[config.mk]
export PLATFORM = asap7
export DESIGN_NAME = uart_rx
export DESIGN_NICKNAME = d
export VERILOG_FILES = /design/src/rtl/uart_rx.sv
export SDC_FILE = /design/constraint.sdc
export NUM_CORES = 1
export LEC_CHECK = 0
export BUFFER_PORTS_ARGS = -buffer_cell BUFx3_ASAP7_75t_R
export CAP_MARGIN = 20
export CORE_ASPECT_RATIO = 0.9
export CORE_MARGIN = 2.5
export CORE_UTILIZATION = 40
export CORNER = BC
export CTS_CLUSTER_SIZE = 30
export DETAILED_ROUTE_END_ITERATION = 8
export MAX_ROUTING_LAYER = M5
export PLACE_DENSITY = 0.59
export SYNTH_ARGS = -nofsm -noshare
export SYNTH_HDL_FRONTEND = slang
export SYNTH_SLANG_ARGS = --single-unit
[constraint.sdc]
# times in ps, capacitances in fF
create_clock -name i_clk -period 180 [get_ports i_clk]
set_input_delay 36 -clock i_clk [delete_from_list [all_inputs] [get_ports i_clk]]
set_output_delay 36 -clock i_clk [all_outputs]
set_load 2 [all_outputs]
[src/rtl/uart_rx.sv]
// UART receiver: 16x-oversampled, mid-bit sampling, LSB-first frame with
// a configurable stop interval. Presents each word with a one-cycle done strobe.
module uart_rx #(
    parameter int DATA_NBITS = 8,
    parameter int SB_TICK    = 16
) (
    input  logic                  i_clk,
    input  logic                  i_rst,
    input  logic                  i_rx,
    input  logic                  i_tick,
    output logic [DATA_NBITS-1:0] o_data,
    output logic                  o_rx_done,
    output logic                  o_frame_err
);
    localparam int BW = (DATA_NBITS > 1) ? $clog2(DATA_NBITS) : 1;
    localparam logic [4:0]    START_MID = 5'd7;
    localparam logic [4:0]    DATA_LAST = 5'd15;
    localparam logic [4:0]    STOP_LAST = 5'(SB_TICK - 1);
    localparam logic [BW-1:0] BIT_LAST  = BW'(DATA_NBITS - 1);

    typedef enum logic [1:0] {IDLE, START, DATA, STOP} state_t;

    state_t                  state, state_nx;
    logic                    rx_meta, rx_s;
    logic [4:0]              tick_cnt, tick_cnt_nx;
    logic [BW-1:0]           bit_cnt, bit_cnt_nx;
    logic [DATA_NBITS-1:0]   shreg, shreg_nx;
    logic [DATA_NBITS-1:0]   data_nx;
    logic                    err_nx, done_nx;

    // Serial data arrives LSB first, so each new bit enters at the top.
    function automatic logic [DATA_NBITS-1:0] shift_in(input logic [DATA_NBITS-1:0] cur,
                                                       input logic bit_in);
        logic [DATA_NBITS-1:0] r;
        r = cur >> 1;
        r[DATA_NBITS-1] = bit_in;
        return r;
    endfunction

    // Synchroniser resets to the idle line level so reset never looks like a start bit.
    always_ff @(posedge i_clk) begin
        if (!i_rst) begin
            rx_meta <= 1'b1;
            rx_s    <= 1'b1;
        end else begin
            rx_meta <= i_rx;
            rx_s    <= rx_meta;
        end
    end

    always_ff @(posedge i_clk) begin
        if (!i_rst) begin
            state       <= IDLE;
            tick_cnt    <= '0;
            bit_cnt     <= '0;
            shreg       <= '0;
            o_data      <= '0;
            o_rx_done   <= 1'b0;
            o_frame_err <= 1'b0;
        end else begin
            state       <= state_nx;
            tick_cnt    <= tick_cnt_nx;
            bit_cnt     <= bit_cnt_nx;
            shreg       <= shreg_nx;
            o_data      <= data_nx;
            o_rx_done   <= done_nx;
            o_frame_err <= err_nx;
        end
    end

    always_comb begin
        state_nx    = state;
        tick_cnt_nx = tick_cnt;
        bit_cnt_nx  = bit_cnt;
        shreg_nx    = shreg;
        data_nx     = o_data;
        err_nx      = o_frame_err;
        done_nx     = 1'b0;
        unique case (state)
            IDLE: begin
                // Start search runs every clock, not only on ticks.
                if (!rx_s) begin
                    state_nx    = START;
                    tick_cnt_nx = '0;
                end
            end
            START: begin
                if (i_tick) begin
                    if (tick_cnt == START_MID) begin
                        if (!rx_s) begin
                            state_nx    = DATA;
                            tick_cnt_nx = '0;
                            bit_cnt_nx  = '0;
                        end else begin
                            state_nx = IDLE;
                        end
                    end else begin
                        tick_cnt_nx = tick_cnt + 5'd1;
                    end
                end
            end
            DATA: begin
                if (i_tick) begin
                    if (tick_cnt == DATA_LAST) begin
                        shreg_nx    = shift_in(shreg, rx_s);
                        tick_cnt_nx = '0;
                        if (bit_cnt == BIT_LAST) state_nx = STOP;
                        else                     bit_cnt_nx = bit_cnt + BW'(1);
                    end else begin
                        tick_cnt_nx = tick_cnt + 5'd1;
                    end
                end
            end
            STOP: begin
                if (i_tick) begin
                    if (tick_cnt == STOP_LAST) begin
                        data_nx     = shreg;
                        err_nx      = ~rx_s;
                        done_nx     = 1'b1;
                        tick_cnt_nx = '0;
                        state_nx    = IDLE;
                    end else begin
                        tick_cnt_nx = tick_cnt + 5'd1;
                    end
                end
            end
            default: state_nx = IDLE;
        endcase
    end
endmodule
Word level (Yosys, flattened, before mapping)
Cells that the tools add are included.
{ "op_classes": {"addsub": 2, "eq_ne": 17, "n_mux": 24, "bitwise_logic": 1, "reduce_logical": 9} }
{ "op_table": {"columns": ["op", "n"], "rows": [
  ["$mux 5", 5],
  ["$ne 2x2->1 const B", 10],
  ["$mux 2", 9],
  ["$mux 3", 6],
  ["$pmux 5 s3", 1],
  ["$reduce_and 3->1", 3],
  ["$pmux 2 s4", 1],
  ["$reduce_and 8->1", 1],
  ["$reduce_and 7->1", 1],
  ["$pmux 3 s2", 1],
  ["$add 5x1->5 const B", 1],
  ["$eq 5x3->1 const B", 1],
  ["$eq 5x4->1 const B", 1],
  ["$eq 2x2->1 const B", 2],
  ["$add 3x1->3 const B", 1],
  ["$eq 3x3->1 const B", 1],
  ["$eq 2x1->1 const B", 1],
  ["$logic_not 2->1", 1],
  ["$ne 2x1->1 const B", 1],
  ["$reduce_and 2->1", 1],
  ["$reduce_bool 2->1", 1],
  ["$reduce_or 2->1", 1],
  ["$mux 1", 1],
  ["$not 1->1", 1]
]} }
{ "totals": {"ff_bits": 30, "output_inout_bits": 10} }

Depth between registers and ports, before layout
Gate-level depths: netlist of run 1.
{ "logic_depth": {"word_depth": 5, "ltp_mapped": 8} }

Worst setup path before layout of run 1
No wires, ideal clock.
{ "synth_path": {"kind": "register to register", "from": "reg tick_cnt[2]", "to": "reg shreg[5]", "t_arrival_ps": 184.0, "required_ps": 164.8, "setup_slack_ps": -19.2, "stages_incl_launch_ff": 8, "period_less_slack_ps": 199.2, "cell_sequence": "DFFHQNx1 > OR2x2 > OR5x1 > OR3x1 > BUFx6f > BUFx12f > NAND2x1 > OA211x2"} }
{ "synth_between": {"elab_chain_cells": 2} }
{ "synth_rtl": {"columns": ["item", "line_no", "source"], "rows": [
  ["start, declared", "25", "logic [4:0] tick_cnt, tick_cnt_nx;"],
  ["start signal, assigned", "62", "tick_cnt <= tick_cnt_nx;"],
  ["$eq 5x4->1", "104", "if (tick_cnt == DATA_LAST) begin"],
  ["$reduce_and 3->1 (no line)", null, null],
  ["end signal, assigned", "64", "shreg <= shreg_nx;"],
  ["end, declared", "27", "logic [DATA_NBITS-1:0] shreg, shreg_nx;"]
]} }
No other way between the ends.
A chain may end at the register's enable or synchronous reset.

Worst setup path in the final report of run 1
{ "layout_path": {"from": "reg tick_cnt[1]", "to": "reg bit_cnt[1]"} }
{ "layout_between": {"elab_chain_cells": 3, "word_cells_on_any_way": 5} }
{ "layout_rtl": {"columns": ["item", "line_no", "source"], "rows": [
  ["$eq 5x4->1 / $eq 5x3->1 (equally long branches)", "104, 89", null],
  ["$ne 2x2->1 (no line)", null, null],
  ["$reduce_and 7->1 (no line) *", null, null],
  ["end signal, assigned", "63", "bit_cnt <= bit_cnt_nx;"],
  ["end, declared", "26", "logic [BW-1:0] bit_cnt, bit_cnt_nx;"]
]} }
Mark *: on every way between the ends. The rest lies on a longest branch, timed or not.

==> flow_summary.yaml, run 1 <==
outcome:
  status: "complete, but fails checks"
  violations: "setup timing"
synthesis:
  ys_seq_area_share_pct: 40.7
  synth_cells: 168
  avgSynthCellArea_um2: 0.128
  synthFlopType: "DFFHQNx1"
  synth_cell_types: 32
  yosysWarnings: 1
  synth.ff_latch_count: 30
  synthArstFlopShare_pct: 0
  netlist_area_um2: 21.5
  yosys.area.top_type: "DFFHQNx1"
  synth_top_cell_area_share_pct: 40.7
  synthTopCellsByArea: "DFFHQNx1 (41%), OA211x2 (9.8%), NAND2x1 (8.5%)"
  syn_nets: 172
route:
  via_per_inst: 5.86
  postRouteAntennaNets: 0
  m2_length_um: 169
  post-route-drc-count: 0
  dr_total_vias: 1425
  wire_per_inst_um: 1.53
  route.m3.wl_um: 166
  wl_m4_um: 29
  drt_wl_total_um: 373
  drt_iter0_markers: 34
  drtPass1Iterations: 3
sta:
  worst_slack_ps: -4.86
  fin_hold_ws_ps: 9.90
  fmax_mhz: 5410
  fin_skew_ps: 3.12
  slew_headroom_pct: 80.7
  drv_slew: 0
  post-route-period-util_pct: 103
  finalSetupViolCount: 19
  setup_tns_ps: -42.2
  worst_pin_slew_ps: 61.8
  hold_violations: 0
  rsz0062_at_grt: "yes"
  fin_crit_ps: 185
clocking:
  htree_levels: 2
  clk_latency_ps: 37
  path_clk_slew_ps: 22
  ctsRootBufferMaster: "BUFx2"
  cts_tree: "done"
  cts.sinks: 30
  cts_buffer_depth: 2
  cts_made_buffers: 5
worst_setup_path:
  endpoint: "bit_cnt[1]"
  path_max_fanout: 4
  r2r-start: "tick_cnt[1]"
  criticalPathCategory: "flop to flop"
  rr_endpoint: "bit_cnt[1]"
  arrival_ps: 215
  reg2regPathDepth: 6
  cp.required_ps: 211
  r2r_slack_ps: -5
  crit_start: "tick_cnt[1]"
  start_kind: "flop"
  end_kind: "flop"
final_layout:
  stdcell_count: 243
  layout_commonest_cell: "DFFHQNx1"
  antenna_cells: 0
  layout-drive-gt1-share_pct: 39.4
  fillCellCount: 283
  design_area_um2: 24.9
  fin_nets: 196
  syn_to_final_growth_pct: 15.9
  layout_common_cells: "DFFHQNx1 (30), INVx1 (29), BUFx3 (23)"
floorplan:
  rows: 25
  die_w_um: 12.7
  pin_count: 14
  die-height_um: 12.0
  coreArea_um2: 51.8
  die_area_um2: 152
  start_util_pct: 41.6
global_routing:
  grt_pass1_wl_um: 587
  track_usage_pct: 3.88
  grt_pass1_vias: 1289
  globalRouteOverflowTotal: 0
  grt_max_degree: 33
pwr:
  seq_power_share_pct: 57.0
  p_per_area_nw_per_um2: 18000
  p_sw_share_pct: 26.5
  leakage_nw: 17.1
  comb_power_share_pct: 10.2
  clock_power_share_pct: 32.8
  switchingPower_mw: 0.119
  p_int_mw: 0.330
  ir_worst_vdd_v: 0.00290
placement:
  hpwlAfterDp_um: 274
  portBuffers: 13
  placed_area_um2: 23.9
  place_inst: 231
  place_congestion: 0.546
job:
  maxCapViolCount: 0
worst_hold_path:
  hold_path_class: "input port to flop"
## power groups by stage
stage | Clock (mW) | Combinational, mW | Sequential, mW
final | 0.147 | 0.0457 | 0.256
after global routing | 0.157 | 0.0478 | 0.256
after CTS | 0.150 | 0.0454 | 0.256
after detailed placement | 0 | 0.0452 | 0.266
after global placement | 0 | 0.0446 | 0.266
after floorplan | 0 | 0.0375 | 0.266
## metrics by stage
step	total power [mW]	worst slack, ps	util [%]
2_1_floorplan	0.303	-17.1	-
3_3_place_gp	0.311	-2.56	46.2
3_5_place_dp	0.312	-5.58	46.2
4_1_cts	0.451	-2.92	47.4
5_1_grt	0.461	-7.52	48.2
6_report	0.449	-4.86	48.2
## metal layers
| layer | global-route usage [%] | part of all wire, % | up-vias |
|---|---|---|---|
| M7 | - | 0 | - |
| M6 | - | 0 | 0 |
| M5 | 1.07 | 2.1 | 0 |
| M4 | 1.37 | 7.8 | 13 |
| M3 | 4.98 | 45 | 54 |
| M2 | 7.15 | 45 | 741 |
| M1 | - | - | 617 |
## registers in the layout (all words and copies together), names as in the netlist
signal / flops
o_rx_done: 1
o_frame_err: 1
rx_meta: 1
rx_s: 1
bit_cnt: 3
shreg: 8
o_data: 8
tick_cnt: 5
state: 2
## how the worst min path moves through the flow
stage / slack (ps) / endpoint / start / depth (start not counted)
final: 10 / rx_meta / i_rx / 2
after global routing: 8 / rx_meta / i_rx / 2
after CTS: 9 / rx_meta / i_rx / 2
after detailed placement: 31 / rx_s / rx_meta / 1
after global placement: 31 / rx_s / rx_meta / 1
after floorplan: 30 / rx_s / rx_meta / 1
## logic make-up after synthesis
logic type	Yosys count	share of synthesized area (%)
AO/OA/AOI/OAI	41	23.0
buffers and inverters	40	11.7
flip-flops	30	40.7
AND/OR/NAND/NOR	57	24.7
## what timing repair did
action / CTS / global route
hold buffers: 0 / 0
endpoints found under the hold margin: 0 / 0
setup buffers: 0 / 2
setup endpoints to repair: 19 / 20
pin swaps: 0 / 3
gates cloned: 0 / 2
gates resized for setup: 0 / 2
## worst max-delay path, cell delays in order (launching register included)
cell and delay (ps):
DFFHQNx1 40, OR2x2 20, OR5x1 39, OR3x1 30, BUFx3 21, NOR2x1 10
AO221x1 19
## synth_stat cells, types with 2 or more instances
master / number
DFFHQNx1: 30
INVx1: 29
NAND2x1: 21
OA211x2: 18
AND2x2: 9
AND3x1: 7
OR3x1: 6
AO21x1: 5
OA21x2: 5
BUFx2: 4
AND5x1: 3
AOI21x1: 3
BUFx6f: 3
OR2x2: 3
OR5x1: 3
NOR2x1: 2
OAI21x1: 2
## final cells by class
cell class	instances	area, µm²	share of cell area (%)
clock buffer	6	0.481	1.93
clock inverter	2	0.146	0.584
inverter	30	1.33	5.32
multi-input combinational	98	10.3	41.1
sequential	30	8.75	35.1
tap	50	1.46	5.84
timing repair buffer	27	2.52	10.1
Power figures use the tool's default switching activity.
==> inputs of run 2 (changes only) <==
Settings changed: REMOVE_ABC_BUFFERS from default to 1.
==> run 2 against run 1 <==
The flow still finishes with violations (setup timing). Cell area rose by 6.3%. Power rose by 16%. Final cell count rose by 5.3%. Largest cell class unchanged. Largest power group unchanged.
==> flow_summary.yaml, run 2 (same netlist as run 1, synthesis figures left out) <==
outcome:
  status: "complete, but fails checks"
  violations: "setup timing"
final_layout:
  utilization_pct: 51.2
  layout_common_cells: "BUFx3 (35), DFFHQNx1 (30), INVx1 (29)"
  antenna_cells: 0
  layout-drive-gt1-share_pct: 44.7
  layout_commonest_cell: "BUFx3"
  fin_nets: 209
  syn_to_final_growth_pct: 23.2
  reg_top3: "o_data (8), shreg (8), tick_cnt (5)"
sta:
  post-route-period-util_pct: 101
  slew_headroom_pct: 80.1
  fin_crit_ps: 182
  drv_slew: 0
  worst_slack_ps: -1.55
  setup_tns_ps: -10.6
  worst_pin_slew_ps: 63.8
  fin_skew_ps: 3.81
  rsz0062_at_grt: "yes"
  hold_violations: 0
  finalSetupViolCount: 9
  fmax_mhz: 5510
route:
  dr_total_vias: 1546
  post-route-drc-count: 0
  drt_wl_total_um: 403
  wire_per_inst_um: 1.57
  drtPass1Iterations: 3
  postRouteAntennaNets: 0
  drt_iter0_markers: 37
  via_per_inst: 6.04
placement:
  place_ws_ps: -14.8
  portBuffers: 13
  hpwlAfterDp_um: 286
  place_congestion: 0.556
clocking:
  cts_made_buffers: 5
  postCtsHoldBufs: 0
  path_clk_slew_ps: 24
  clk_latency_ps: 38
  cts_buffer_depth: 2
  cts.sinks: 30
  ctsRootBufferMaster: "BUFx2"
  cts_tree: "done"
  htree_levels: 2
worst_setup_path:
  cp.required_ps: 211
  criticalPathCategory: "flop to flop"
  path_max_fanout: 5
  rr_endpoint: "o_data[6]"
  reg2regPathDepth: 6
  r2r-start: "tick_cnt[2]"
  end_kind: "flop"
  arrival_ps: 212
  r2r_slack_ps: -2
  start_kind: "flop"
global_routing:
  grt_pass1_vias: 1492
  grt_max_degree: 33
  track_usage_pct: 4.34
  globalRouteOverflowTotal: 0
  grt_pass1_wl_um: 660
pwr:
  ir_worst_vdd_v: 0.00375
  p_per_area_nw_per_um2: 19600
  leakage_nw: 19.1
worst_hold_path:
  holdCritStartpoint: "i_rx"
  whs_endpoint: "rx_meta"
  hold_path_class: "input port to flop"
  whs_path_depth: 2
floorplan:
  coreArea_um2: 51.8
  die_w_um: 12.7
  pin_count: 14
  die_area_um2: 152
  start_util_pct: 41.6
  rows: 25
  die-height_um: 12.0
job:
  maxCapViolCount: 0
## run 2: metal layers
metal / wire (µm) / up-vias / global-route usage [%]
M1: - / 643 / -
M6: 0 / 0 / -
M7: 0 / - / -
M3: 191 / 57 / 6.34
M2: 175 / 833 / 7.45
M5: 9 / 0 / 1.15
M4: 27 / 13 / 1.24
## run 2: through the flow
step	total power, mW	hold slack [ps]	instances	area [µm²]
final	0.519	9.99	256	26.5
after global routing	0.531	8.42	256	26.5
after floorplan	0.296	30.2	158	20.3
after detailed placement	0.319	31.0	240	24.8
after CTS	0.519	9.48	252	26.0
after global placement	0.319	30.8	240	24.8
## run 2: repair_timing
item                       CTS  global route
cloned                       2             2
setup endpoints to repair   19            19
setup buffers                2             2
gates resized for setup      1             5
pin swaps                    2            10
## run 2: cell type report
class                           count  area, µm²
Clock buffer                        7      0.831
Clock inverter                      1     0.0729
Multi-Input combinational cell     98       10.4
Tap cell                           50       1.46
Sequential cell                    30       8.75
Timing Repair Buffer               40       3.65
Fill cell                         272       25.2
Inverter                           30       1.33
## run 2: worst max-delay path, stage by stage (launching register included)
cell      delay (ps)
DFFHQNx1          41
OR2x2             21
OR5x1             32
OR3x1             30
BUFx3             22
NAND2x1            8
OA211x2           20
## run 2: report_power, final
part           switching (mW)  internal, mW  leakage, nW
clock                  0.0940         0.115        0.723
combinational          0.0271        0.0267         13.5
sequential            0.00305         0.253         4.89
total                   0.124         0.395         19.1
## run 2: how the worst max path moves through the flow
stage / to / slack, ps / start / cells after the start
after floorplan: o_data[0] / -35 / tick_cnt[2] / 5
after global placement: o_data[4] / -13 / tick_cnt[1] / 6
after detailed placement: o_data[1] / -15 / tick_cnt[1] / 6
after CTS: o_data[5] / 0.1 / tick_cnt[2] / 6
after global routing: o_data[5] / -6 / tick_cnt[2] / 6
final: o_data[6] / -2 / tick_cnt[2] / 6
